`config.mk`:
```
export PLATFORM = ihp-sg13g2
export DESIGN_NAME = ps2_cmd_decoder
export DESIGN_NICKNAME = d
export VERILOG_FILES = /design/src/rtl/ps2_cmd_decoder.sv
export SDC_FILE = /design/constraint.sdc
export NUM_CORES = 1
export LEC_CHECK = 0
export BUFFER_PORTS_ARGS = -buffer_cell sg13g2_buf_1
export CAP_MARGIN = 20
export CELL_PAD_IN_SITES_DETAIL_PLACEMENT = 0
export CELL_PAD_IN_SITES_GLOBAL_PLACEMENT = 1
export CORE_ASPECT_RATIO = 1.75
export CORE_MARGIN = 20
export CORE_UTILIZATION = 45
export DETAILED_ROUTE_END_ITERATION = 6
export PLACE_DENSITY_LB_ADDON = 0.1
export SLEW_MARGIN = 20
export SYNTH_ARGS = -nofsm -noshare
export SYNTH_HDL_FRONTEND = slang
export SYNTH_SLANG_ARGS = --single-unit
export TNS_END_PERCENT = 20
```
`constraint.sdc`:
```
create_clock -name clk -period 3.25 [get_ports clk]
set_clock_uncertainty 0.05 [all_clocks]
set_input_delay 0.325 -clock clk [delete_from_list [all_inputs] [get_ports clk]]
set_output_delay 0.325 -clock clk [all_outputs]
set_load 0.02 [all_outputs]
```
`src/rtl/ps2_cmd_decoder.sv`:
```
// PS/2 keyboard command front-end: synchronises the pins, receives 11-bit frames,
// tracks E0/F0 prefixes, maps scan codes to instruction indices and queues them.
module ps2_cmd_decoder #(
  parameter int unsigned             NUM_CMDS     = 5,
  parameter int unsigned             INSTR_W      = 3,
  parameter logic [8*NUM_CMDS-1:0]   CMD_CODES    = {8'h6B, 8'h7A, 8'h72, 8'h69, 8'h70},
  parameter bit                      EMIT_ON_MAKE = 1'b0,
  parameter int unsigned             FIFO_DEPTH   = 4,
  parameter int unsigned             SYNC_STAGES  = 2,
  parameter int unsigned             TIMEOUT_CYC  = 5000
) (
  input  logic                         clk,
  input  logic                         rst_n,
  input  logic                         ps2_clk,
  input  logic                         ps2_data,
  input  logic                         enable,
  output logic [INSTR_W-1:0]           instr_data,
  output logic                         instr_valid,
  input  logic                         instr_ready,
  output logic [$clog2(FIFO_DEPTH):0]  fifo_count,
  output logic                         frame_err,
  output logic                         overflow
);

  localparam int unsigned PTR_W = $clog2(FIFO_DEPTH);
  localparam int unsigned CNT_W = PTR_W + 1;
  localparam int unsigned TO_W  = $clog2(TIMEOUT_CYC + 1);

  localparam logic [1:0] ST_IDLE   = 2'd0;
  localparam logic [1:0] ST_DATA   = 2'd1;
  localparam logic [1:0] ST_PARITY = 2'd2;
  localparam logic [1:0] ST_STOP   = 2'd3;

  localparam logic [7:0] CODE_EXT = 8'hE0;
  localparam logic [7:0] CODE_BRK = 8'hF0;

  // Pin synchronisers; idle-high reset value avoids a spurious fall after reset
  logic [SYNC_STAGES-1:0] clk_sync, data_sync;
  logic                   clk_d;
  logic                   clk_s, data_s, fall;

  always_ff @(posedge clk or negedge rst_n) begin
    if (!rst_n) begin
      clk_sync  <= '1;
      data_sync <= '1;
      clk_d     <= 1'b1;
    end else begin
      clk_sync  <= {clk_sync[SYNC_STAGES-2:0], ps2_clk};
      data_sync <= {data_sync[SYNC_STAGES-2:0], ps2_data};
      clk_d     <= clk_sync[SYNC_STAGES-1];
    end
  end

  assign clk_s  = clk_sync[SYNC_STAGES-1];
  assign data_s = data_sync[SYNC_STAGES-1];
  assign fall   = clk_d & ~clk_s;

  logic [1:0]      state, state_n;
  logic [7:0]      shift, shift_n;
  logic [2:0]      bit_cnt, bit_cnt_n;
  logic            par_ok, par_ok_n;
  logic [TO_W-1:0] tcnt, tcnt_n;
  logic            byte_valid, byte_valid_n;
  logic            frame_err_n;

  always_ff @(posedge clk or negedge rst_n) begin
    if (!rst_n) begin
      state      <= ST_IDLE;
      shift      <= '0;
      bit_cnt    <= '0;
      par_ok     <= 1'b0;
      tcnt       <= '0;
      byte_valid <= 1'b0;
      frame_err  <= 1'b0;
    end else begin
      state      <= state_n;
      shift      <= shift_n;
      bit_cnt    <= bit_cnt_n;
      par_ok     <= par_ok_n;
      tcnt       <= tcnt_n;
      byte_valid <= byte_valid_n;
      frame_err  <= frame_err_n;
    end
  end

  // Frame receiver: start, 8 data bits LSB first, odd parity, stop; plus timeout abort
  always_comb begin
    state_n      = state;
    shift_n      = shift;
    bit_cnt_n    = bit_cnt;
    par_ok_n     = par_ok;
    byte_valid_n = 1'b0;
    frame_err_n  = 1'b0;
    tcnt_n       = tcnt;

    if (state == ST_IDLE || fall) tcnt_n = '0;
    else                          tcnt_n = tcnt + TO_W'(1);

    case (state)
      ST_IDLE: begin
        if (fall && !data_s) begin
          state_n   = ST_DATA;
          bit_cnt_n = '0;
        end
      end
      ST_DATA: begin
        if (fall) begin
          shift_n   = {data_s, shift[7:1]};
          bit_cnt_n = bit_cnt + 3'd1;
          if (bit_cnt == 3'd7) state_n = ST_PARITY;
        end
      end
      ST_PARITY: begin
        if (fall) begin
          par_ok_n = ^{shift, data_s};
          state_n  = ST_STOP;
        end
      end
      default: begin
        if (fall) begin
          state_n = ST_IDLE;
          if (data_s && par_ok) byte_valid_n = 1'b1;
          else                  frame_err_n  = 1'b1;
        end
      end
    endcase

    if (state != ST_IDLE && !fall && tcnt == TO_W'(TIMEOUT_CYC - 1)) begin
      state_n     = ST_IDLE;
      frame_err_n = 1'b1;
      tcnt_n      = '0;
    end
  end

  // Scan-code table lookup, lowest index wins
  logic               hit;
  logic [INSTR_W-1:0] hit_idx;

  always_comb begin
    hit     = 1'b0;
    hit_idx = '0;
    for (int i = 0; i < int'(NUM_CMDS); i++) begin
      if (!hit && CMD_CODES[8*i +: 8] == shift) begin
        hit     = 1'b1;
        hit_idx = INSTR_W'(i);
      end
    end
  end

  logic       ext, brk;
  logic [7:0] last_make;
  logic       last_vld;
  logic       is_code, emit;

  assign is_code = byte_valid && shift != CODE_EXT && shift != CODE_BRK;

  always_comb begin
    emit = 1'b0;
    if (is_code && !ext && hit) begin
      if (EMIT_ON_MAKE) emit = !brk && !(last_vld && last_make == shift);
      else              emit = brk;
    end
  end

  logic               push_q;
  logic [INSTR_W-1:0] push_instr;

  // Prefix tracking and repeat suppression; push request lands the cycle after byte_valid
  always_ff @(posedge clk or negedge rst_n) begin
    if (!rst_n) begin
      ext        <= 1'b0;
      brk        <= 1'b0;
      last_make  <= '0;
      last_vld   <= 1'b0;
      push_q     <= 1'b0;
      push_instr <= '0;
    end else begin
      push_q     <= emit & enable;
      push_instr <= hit_idx;
      if (frame_err) begin
        ext <= 1'b0;
        brk <= 1'b0;
      end else if (byte_valid) begin
        if (shift == CODE_EXT) begin
          ext <= 1'b1;
        end else if (shift == CODE_BRK) begin
          brk <= 1'b1;
        end else begin
          ext <= 1'b0;
          brk <= 1'b0;
          if (!ext) begin
            if (!brk) begin
              last_make <= shift;
              last_vld  <= 1'b1;
            end else if (last_vld && last_make == shift) begin
              last_vld  <= 1'b0;
            end
          end
        end
      end
    end
  end

  // Instruction FIFO; head registers show only entries already stored
  logic [INSTR_W-1:0] mem [FIFO_DEPTH];
  logic [PTR_W-1:0]   wr_ptr, rd_ptr, rd_next;
  logic [CNT_W-1:0]   count_n;
  logic               pop, full, do_push, avail;

  assign pop     = instr_valid & instr_ready;
  assign full    = fifo_count == CNT_W'(FIFO_DEPTH);
  assign do_push = push_q & (!full | pop);
  assign avail   = (fifo_count - CNT_W'(pop)) != '0;
  assign rd_next = rd_ptr + PTR_W'(pop);

  always_comb begin
    count_n = fifo_count;
    if (do_push && !pop)      count_n = fifo_count + CNT_W'(1);
    else if (!do_push && pop) count_n = fifo_count - CNT_W'(1);
  end

  always_ff @(posedge clk) begin
    if (do_push) mem[wr_ptr] <= push_instr;
  end

  always_ff @(posedge clk or negedge rst_n) begin
    if (!rst_n) begin
      wr_ptr      <= '0;
      rd_ptr      <= '0;
      fifo_count  <= '0;
      instr_valid <= 1'b0;
      instr_data  <= '0;
      overflow    <= 1'b0;
    end else begin
      overflow    <= push_q & full & !pop;
      fifo_count  <= count_n;
      instr_valid <= avail;
      instr_data  <= avail ? mem[rd_next] : '0;
      if (do_push) wr_ptr <= wr_ptr + PTR_W'(1);
      if (pop)     rd_ptr <= rd_next;
    end
  end

endmodule

```
==> qor.yml, run 1 <==
drt:
  vias_per_cell: 5.97
  wl_metal4_um: 32
  drtIter0Drc: 72
  wl_metal2_um: 4760
  post_drt_wl_per_cell_um: 24.3
  routed_wl_um: 7470
  via_count: 1838
  wl_metal3_um: 2680
  drtAntennaViolNets: 0
  dr.pass1.iters: 4
  drc: 0
critical_path:
  cp_max_fo: 7
  r2r-end: "shift[6]"
  cp.arrival_ns: 1.41
  startpoint: "clk_sync[1]"
  cp-endpoint: "shift[6]"
  max_stage_delay_ns: 0.23
  r2r_slack_ns: 1.96
  end_kind: "register"
  crit_chain: "nor2b_2, nand2b_1, nor2_1, buf_1, mux2_1"
  cpMaxStageDelayCell: "buf_1"
  rr_worst_depth: 5
  cp.required_ns: 3.37
  criticalPathCategory: "reg -> reg"
  worst_setup_path_start_kind: "register"
  r2r_start: "clk_sync[1]"
grt:
  grt_usage: 0.0516
  grt_pass1_wl_um: 11900
  antenna_found_initial: 0
  grt_max_degree: 17
  grt_overflow: 0
  grt_pass1_vias: 1843
clock_tree:
  cts_tree: "done"
  htreeDepth: 4
  cts_buffers: 17
  postCtsHoldBufs: 0
  clock_sinks: 64
  clock_path_buffers: 2
  postCtsResizedCells: 0
  clockRootBuffer: "buf_8"
  clk_pin_slew_ns: 0.03
  postCtsSetupBuffers: 0
  insertion_delay_ns: 0.30
floorplanning:
  rows: 37
  fp.dieW_um: 122
  tap-cell-count: 0
  pin_count: 15
  dieArea_mm2: 0.0223
  fp.coreArea_mm2: 0.0114
  start_util: 0.462
  fp.dieH_um: 183
timing:
  finalMaxSlewViolations: 0
  slew_headroom: 0.901
  rsz0062_at_grt: "no"
  fin_crit_sh: 0.397
  fin_setup_tns_ns: 0
  min_period_ns: 1.29
  setup_viol: 0
  fanout_violations: 1
  tightestPinTransition_ns: 0.247
  hold_viol: 0
  fmax_ghz: 0.775
pwr:
  vdd_drop_max_uv: 6220
  p_leak_nw: 365
  powerDensity_mw_per_mm2: 428
layout:
  num_antenna_cells: 0
  final_layout_size_suffix_gt1_frac: 0.0714
  area_growth_pct: 17.8
  design_area_mm2: 0.00621
  fin_nets: 316
yosys:
  synth_flop_cell: "dfrbpq_1"
  synthTopCellsByCount: "dfrbpq_1 (64), nor2_1 (25), mux2_1 (23), a21oi_1 (15), xnor2_1 (15)"
  synth-seq-cells: 64
  synth.area.top_cells: "dfrbpq_1 (59%), mux2_1 (7.9%), xnor2_1 (4.1%)"
  yosys_warnings: 1
  yosys.cell_types.count: 32
  yosysMostFrequentCell: "dfrbpq_1"
  avgSynthCellArea_um2: 20.3
  syn_inst: 260
  synth_area_leader_cell: "dfrbpq_1"
  ys_seq_area_frac: 0.595
  netlist_area_mm2: 0.00527
  synth_top_cell_area_share: 0.595
place:
  placed_cell_area_mm2: 0.00546
  hpwl_um: 5640
  port-buffer-count: 14
  finalWeightedCongestion: 0.472
min_path:
  hold_class: "in -> reg"
run:
  maxCapViolations: 0
outcome:
  violations: "max-fanout violations"
  status: "finished with violations"
-- where the power goes --
| group | internal, W | total [W] | switching (W) |
|---|---|---|---|
| Combinational | 0.000165 | 0.000328 | 0.000163 |
| Clock | 0.000735 | 0.00100 | 0.000269 |
| Sequential | 0.00123 | 0.00133 | 0.0000945 |
| Total | 0.00213 | 0.00266 | 0.000527 |
-- logic make-up after synthesis --
group                     after synthesis  synth area share
and+or+nand+nor                        95             0.163
DFF                                    64             0.595
AOI/OAI and AO/OA                      32            0.0602
xor gates and xnor gates               27            0.0743
muxes                                  23            0.0791
buffers and inverters                  18            0.0275
other                                   1           0.00138
-- state kept, by name, indices dropped and copies added (netlist names), 3 cells and up --
register    count
push_instr      3
mem            12
instr_data      3
tcnt           13
fifo_count      3
bit_cnt         3
shift           8
-- critical path, delay by kind of cell, from the launching register on --
| kind | cells | cell delay [ns] |
|---|---|---|
| DFF | 1 | 0.18 |
| muxes | 1 | 0.20 |
| and+or+nand+nor | 3 | 0.51 |
| buffers and inverters | 1 | 0.23 |
-- cell type report --
class | count | area (µm²)
Tie cell | 12 | 87.1
Multi-Input combinational cell | 177 | 1980
Inverter | 11 | 59.9
Clock buffer | 17 | 749
Fill cell | 620 | 5200
Timing Repair Buffer | 27 | 196
Sequential cell | 64 | 3140
-- metal layers --
layer | up-vias | track usage | share of wire
Metal1 | 1021 | - | -
Metal2 | 807 | 0.147 | 0.64
Metal3 | 10 | 0.0676 | 0.36
Metal4 | 0 | 0 | 0.0043
Metal5 | - | 0 | 0
-- through the flow --
step | setup WS, ns | hold WS (ns) | utilization | power (W) | cells
floorplan | 2.12 | 0.134 | - | 0.00157 | 271
global placement | 1.93 | 0.136 | 0.479 | 0.00166 | 291
detailed placement | 1.92 | 0.138 | 0.479 | 0.00166 | 291
CTS | 1.93 | 0.0706 | 0.544 | 0.00268 | 308
global route | 1.87 | 0.0763 | 0.544 | 0.00276 | 308
finish | 1.96 | 0.0876 | 0.544 | 0.00266 | 308
-- placed cells by master (no fill, tap or decap), types with 4 or more instances in the layout --
cell type | synthesis | final
inv_1 | 11 | 11
xor2_1 | 12 | 12
nor3_1 | 5 | 5
o21ai_1 | 10 | 10
buf_16 | 0 | 16
buf_1 | 4 | 27
nand3_1 | 7 | 7
xnor2_1 | 15 | 15
a221oi_1 | 4 | 4
and2_1 | 4 | 4
nor2b_1 | 10 | 10
nand2b_1 | 10 | 10
mux2_1 | 23 | 23
tiehi | 1 | 12
nand2_1 | 13 | 13
dfrbpq_1 | 64 | 64
a21oi_1 | 15 | 15
nor2_1 | 25 | 25
-- worst min path at each step --
stage	endpoint	cells past startpoint	start	slack [ns]
after floorplan	clk_sync[1]	0	clk_sync[0]	0.13
after global placement	data_sync[1]	0	data_sync[0]	0.14
after detailed placement	clk_sync[1]	0	clk_sync[0]	0.14
after CTS	clk_sync[0]	2	ps2_clk	0.07
after global routing	clk_sync[0]	2	ps2_clk	0.08
final	clk_sync[0]	2	ps2_clk	0.09
No activity file was read; power rests on OpenSTA's default activity.
==> run 2, diff against run 1 <==
==> constraint.sdc (replaced) <==
create_clock -name clk -period 1.1 [get_ports clk]
set_clock_uncertainty 0.05 [all_clocks]
set_input_delay 0.11 -clock clk [delete_from_list [all_inputs] [get_ports clk]]
set_output_delay 0.11 -clock clk [all_outputs]
set_load 0.02 [all_outputs]
==> qor.yml, run 2 (synthesized netlist as in run 1, its figures left out) <==
critical_path:
  cp.depth: 5  # unchanged
  cp-endpoint: "frame_err"
  worst_setup_path_start_kind: "register"
  max_stage_delay_ns: 0.23  # about the same
  cp.arrival_ns: 1.17  # -0.24 ns
  path_delay_family: "simple AND/OR/NAND/NOR gates"
  cp_max_fo: 3  # -4
  cp.required_ns: 1.22  # -2.15 ns
  r2r_start: "tcnt[3]"
  crit_buf_inv: 1  # unchanged
  r2r_slack_ns: 0.05  # -1.91 ns
  r2r-end: "frame_err"
  cpMaxStageDelayCell: "nand4_1"
  crit_chain: "buf_1, nor4_1, nand4_1, nor2_2, nand2b_1"
  startpoint: "tcnt[3]"
  rr_worst_depth: 5  # unchanged
  criticalPathCategory: "reg -> reg"
  end_kind: "register"
layout:
  area_growth_pct: 22.6
  fin_cells: 329  # +6.8%
  final_common_cell: "dfrbpq_1"
  largest_reg_flops: 13  # unchanged
  reg.largest.list: "tcnt: 13 flops, mem: 12 flops, shift: 8 flops"
  fillers: 602  # -2.9%
  seqCellArea_mm2: 0.00314  # unchanged
  final_layout_size_suffix_gt1_frac: 0.109  # +0.0380
  final_cell_mix: "dfrbpq_1 (64), buf_1 (38), mux2_1 (23), nor2_1 (21), buf_16 (16)"
  multi_input_area_mm2: 0.00201  # +1.3%
  fin_nets: 337  # +6.6%
  num_antenna_cells: 0  # unchanged
  top_register: "tcnt"
timing:
  slew_headroom: 0.914  # +0.0122
  tightestPinTransition_ns: 0.217  # -0.0306 ns
  hold_viol: 0  # unchanged
  min_period_ns: 1.05  # -0.241 ns
  rsz0062_at_grt: "yes"
  fmax_ghz: 0.953  # +23%
  fin_crit_sh: 0.954  # +0.557
  fanout_violations: 1  # unchanged
  setup_viol: 0  # unchanged
  layout_setup_ws_ns: 0.0511  # -1.91 ns
  finalMaxSlewViolations: 0  # unchanged
pwr:
  combPwrFrac: 0.143  # +0.019
  switching_share: 0.199  # +0.000609
  p_leak_nw: 353  # -3.3%
  power.switching_w: 0.00158  # +200%
  internal_power_w: 0.00636  # +200%
  powerDensity_mw_per_mm2: 1230  # +190%
  p_seq_frac: 0.483  # -0.016
  pwr-share-clk: 0.374  # -0.004
  vdd_drop_max_uv: 6140  # -1.3%
min_path:
  hold_class: "in -> reg"
  hold-path-cell-count: 3  # +1
floorplanning:
  fp.coreArea_mm2: 0.0114  # unchanged
  rows: 37  # unchanged
  fp.dieW_um: 122  # unchanged
  start_util: 0.462  # unchanged
  tap-cell-count: 0  # unchanged
  dieArea_mm2: 0.0223  # unchanged
  pin_count: 15  # unchanged
  fp.dieH_um: 183  # unchanged
drt:
  drtAntennaViolNets: 0  # unchanged
  drc: 0  # unchanged
  drtIter0Drc: 74  # +2.8%
  via_count: 1898  # +3.3%
  routed_wl_um: 7610  # +1.9%
  dr.pass1.iters: 4  # unchanged
  post_drt_wl_per_cell_um: 23.1  # -4.6%
  vias_per_cell: 5.77  # -3.3%
outcome:
  violations: "max-fanout violations"
  status: "finished with violations"
place:
  dpl_worst_slack_ns: -0.00740  # -1.93 ns
  finalWeightedCongestion: 0.470  # -0.51%
  hpwl_um: 5680  # +0.75%
  port-buffer-count: 14  # unchanged
  place_inst: 307  # +5.5%
clock_tree:
  insertion_delay_ns: 0.29  # about the same
  htreeDepth: 4  # unchanged
  cts_tree: "done"
  clockRootBuffer: "buf_8"
  clk_pin_slew_ns: 0.03  # about the same
  cts_buffers: 17  # unchanged
  clock_path_buffers: 2  # unchanged
  clock_sinks: 64  # unchanged
grt:
  antenna_found_initial: 0  # unchanged
  grt_pass1_vias: 2011  # +9.1%
  grt_overflow: 0  # unchanged
  grt_max_degree: 17  # unchanged
  grt_pass1_wl_um: 12500  # +4.7%
  grt_usage: 0.0528  # +0.00120
run:
  maxCapViolations: 0  # unchanged
==> run 2: through the flow <==
step	util	setup TNS (ns)	total power (W)	instance area, µm²	hold slack (ns)
2_1_floorplan	-	0	0.00464	5350	0.111
3_3_place_gp	0.492	0	0.00497	5620	0.136
3_5_place_dp	0.492	-0.0136	0.00499	5620	0.136
4_1_cts	0.562	-0.0279	0.00799	6420	0.0562
5_1_grt	0.567	-0.0233	0.00827	6470	0.0564
6_report	0.567	0	0.00794	6470	0.0705
==> run 2: power by group through the flow <==
stage	Clock, W	Sequential (W)	Combinational (W)
after CTS	0.00301	0.00384	0.00114
after detailed placement	0	0.00387	0.00112
final	0.00297	0.00384	0.00113
after floorplan	0	0.00387	0.000769
after global placement	0	0.00387	0.00111
after global routing	0.00312	0.00387	0.00127
==> run 2: cell type report <==
type,count,share of cell area
timing repair buffer,48,0.0657
sequential,64,0.485
tie,12,0.0135
clock buffer,17,0.116
inverter,11,0.00926
multi-input combinational,177,0.311
==> run 2: worst min-delay path by stage <==
stage / slack (ns) / end / start
6_report: 0.07 / rd_ptr[1] / instr_ready
5_1_grt: 0.06 / rd_ptr[1] / instr_ready
4_1_cts: 0.06 / overflow / instr_ready
3_5_place_dp: 0.14 / data_sync[1] / data_sync[0]
3_3_place_gp: 0.14 / data_sync[1] / data_sync[0]
2_1_floorplan: 0.11 / clk_sync[0] / ps2_clk
==> run 2: repair_timing <==
item / in CTS / in global routing
pin swaps: 0 / 5
setup endpoints to repair: 4 / 30
resized for setup: 1 / 8
hold buffers: 3 / 0
setup buffers: 0 / 2
endpoints found under the hold margin: 3 / 0
==> run 2: worst reg2reg max path, delay by kind of cell, from the launching register on <==
family	cells	stage delay, ns
buffers and inverters	1	0.09
DFF	1	0.17
and+or+nand+nor	4	0.62
==> run 2: layer usage <==
layer   global-route usage  part of all wire  vias to the layer above  wire [µm]
Metal1                   -                 -                     1066          -
Metal2               0.148              0.62                      824       4710
Metal3              0.0711              0.37                        8       2840
Metal4                   0            0.0076                        0         58
Metal5                   0                 0                        -          0
==> run 3, diff against run 2 <==
--- a/config.mk
+++ b/config.mk
@@ -14,6 +14,7 @@
 export CORE_UTILIZATION = 45
 export DETAILED_ROUTE_END_ITERATION = 6
 export PLACE_DENSITY_LB_ADDON = 0.1
+export RECOVER_POWER = 100
 export SLEW_MARGIN = 20
 export SYNTH_ARGS = -nofsm -noshare
 export SYNTH_HDL_FRONTEND = slang
==> qor.yml, run 3 (synthesized netlist as in run 1, its figures left out) <==
pwr:
  total_power_w: 0.00793  # -0.18%
  powerDensity_mw_per_mm2: 1230  # +0.47%
  vdd_drop_max_uv: 6600  # +7.5%
  p_leak_nw: 353  # +0.19%
place:
  place_inst: 307  # unchanged
  finalWeightedCongestion: 0.470  # unchanged
  placed_cell_area_mm2: 0.00562  # unchanged
  dpl_worst_slack_ns: -0.00740  # unchanged
  port-buffer-count: 14  # unchanged
  hpwl_um: 5680  # unchanged
floorplanning:
  start_util: 0.462  # unchanged
  fp.coreArea_mm2: 0.0114  # unchanged
  fp.dieW_um: 122  # unchanged
  fp.dieH_um: 183  # unchanged
  tap-cell-count: 0  # unchanged
  pin_count: 15  # unchanged
  dieArea_mm2: 0.0223  # unchanged
  rows: 37  # unchanged
timing:
  tightestPinTransition_ns: 0.219  # +0.00263 ns
  fmax_ghz: 0.950  # -0.36%
  fin_setup_tns_ns: 0  # unchanged
  slew_headroom: 0.913  # -0.00105
  rsz0062_at_grt: "yes"
  setup_viol: 0  # unchanged
  layout_setup_ws_ns: 0.0473  # -0.00382 ns
  min_period_ns: 1.05  # +0.00382 ns
  fanout_violations: 1  # unchanged
  finalMaxSlewViolations: 0  # unchanged
  fin_crit_sh: 0.957  # +0.00347
  hold_viol: 0  # unchanged
drt:
  wl_metal3_um: 2830  # -0.32%
  drtIter0Drc: 57  # -23%
  via_count: 1908  # +0.53%
  wl_metal4_um: 69  # +19%
  drtAntennaViolNets: 0  # unchanged
  wl_metal2_um: 4720  # +0.17%
  routed_wl_um: 7620  # +0.13%
  drc: 0  # unchanged
  highest_layer: "Metal4"
  dr.pass1.iters: 4  # unchanged
  post_drt_wl_per_cell_um: 23.2  # +0.13%
  vias_per_cell: 5.80  # +0.53%
critical_path:
  cp.required_ns: 1.22  # about the same
  worst_setup_path_start_kind: "register"
  end_kind: "register"
  criticalPathCategory: "reg -> reg"
  cp.arrival_ns: 1.17  # about the same
  cp_max_fo: 5  # +2
layout:
  area_growth_pct: 21.9
  num_antenna_cells: 0  # unchanged
  top_register: "tcnt"
  fin_nets: 337  # unchanged
  fin_cells: 329  # unchanged
  final_common_cell: "dfrbpq_1"
  final_cell_mix: "dfrbpq_1 (64), buf_1 (42), mux2_1 (23), nor2_1 (22), buf_16 (16)"
  design_area_mm2: 0.00642  # -0.65%
  reg.largest.list: "tcnt: 13 flops, mem: 12 flops, shift: 8 flops"
  final_layout_size_suffix_gt1_frac: 0.0912  # -0.0182
  largest_reg_flops: 13  # unchanged
outcome:
  violations: "max-fanout violations"
  status: "finished with violations"
grt:
  antenna_found_initial: 0  # unchanged
  grt_max_degree: 17  # unchanged
  grt_usage: 0.0528  # unchanged
  grt_pass1_wl_um: 12500  # unchanged
  grt_pass1_vias: 2011  # unchanged
  grt_overflow: 0  # unchanged
clock_tree:
  htreeDepth: 4  # unchanged
  insertion_delay_ns: 0.29  # about the same
  clk_pin_slew_ns: 0.03  # about the same
  clock_path_buffers: 2  # unchanged
  clock_sinks: 64  # unchanged
  cts_buffers: 17  # unchanged
  clockRootBuffer: "buf_8"
  cts_tree: "done"
run:
  maxCapViolations: 0  # unchanged
min_path:
  hold_class: "in -> reg"
==> run 3: area by class of cell <==
class                           count  area, µm²
Fill cell                         608       4990
Sequential cell                    64       3140
Multi-Input combinational cell    177       2000
Clock buffer                       17        749
Timing Repair Buffer               48        392
Tie cell                           12       87.1
Inverter                           11       59.9
==> run 3: timing repair <==
action | CTS | global route
setup buffers | 0 | 2
endpoints found under the hold margin | 3 | 0
hold buffers | 3 | 0
pin swaps | 0 | 5
setup endpoints to repair | 4 | 30
resized for setup | 1 | 8
==> run 3: final timing paths <==
kind	startpoint	end	slack (ns)	cells past startpoint
worst max-delay path	tcnt[3]	tcnt[3]	0.05	5
worst min-delay path	instr_ready	rd_ptr[1]	0.07	3
worst max register to register	tcnt[3]	tcnt[3]	0.05	5
worst min register to register	data_sync[0]	data_sync[1]	0.14	0
max in group asynchronous	rst_n	tcnt[9]	0.37	3
min in group asynchronous	rst_n	shift[6]	0.09	1
==> run 3: worst max-delay path, cell delays in order (launching register included) <==
cell and delay [ns]:
dfrbpq_1 0.17, buf_1 0.09, nor4_1 0.16, nand4_1 0.21, nand2b_1 0.18, nor2_1 0.07
==> run 3: per-stage QoR <==
stage	hold WS, ns	util
global placement	0.136	0.492
global route	0.0564	0.563
CTS	0.0562	0.562
finish	0.0705	0.563
detailed placement	0.136	0.492
floorplan	0.111	-
==> run 3: metal layers <==
layer,global-route usage,up-vias
Metal1,-,1065
Metal2,0.148,831
Metal3,0.0711,12
Metal4,0,0
Metal5,0,-
==> run 3: where the power goes <==
group / switching [W] / total, W / internal (W)
clock network: 0.000800 / 0.00297 / 0.00217
logic: 0.000576 / 0.00112 / 0.000543
registers: 0.000202 / 0.00384 / 0.00363
total: 0.00158 / 0.00793 / 0.00635
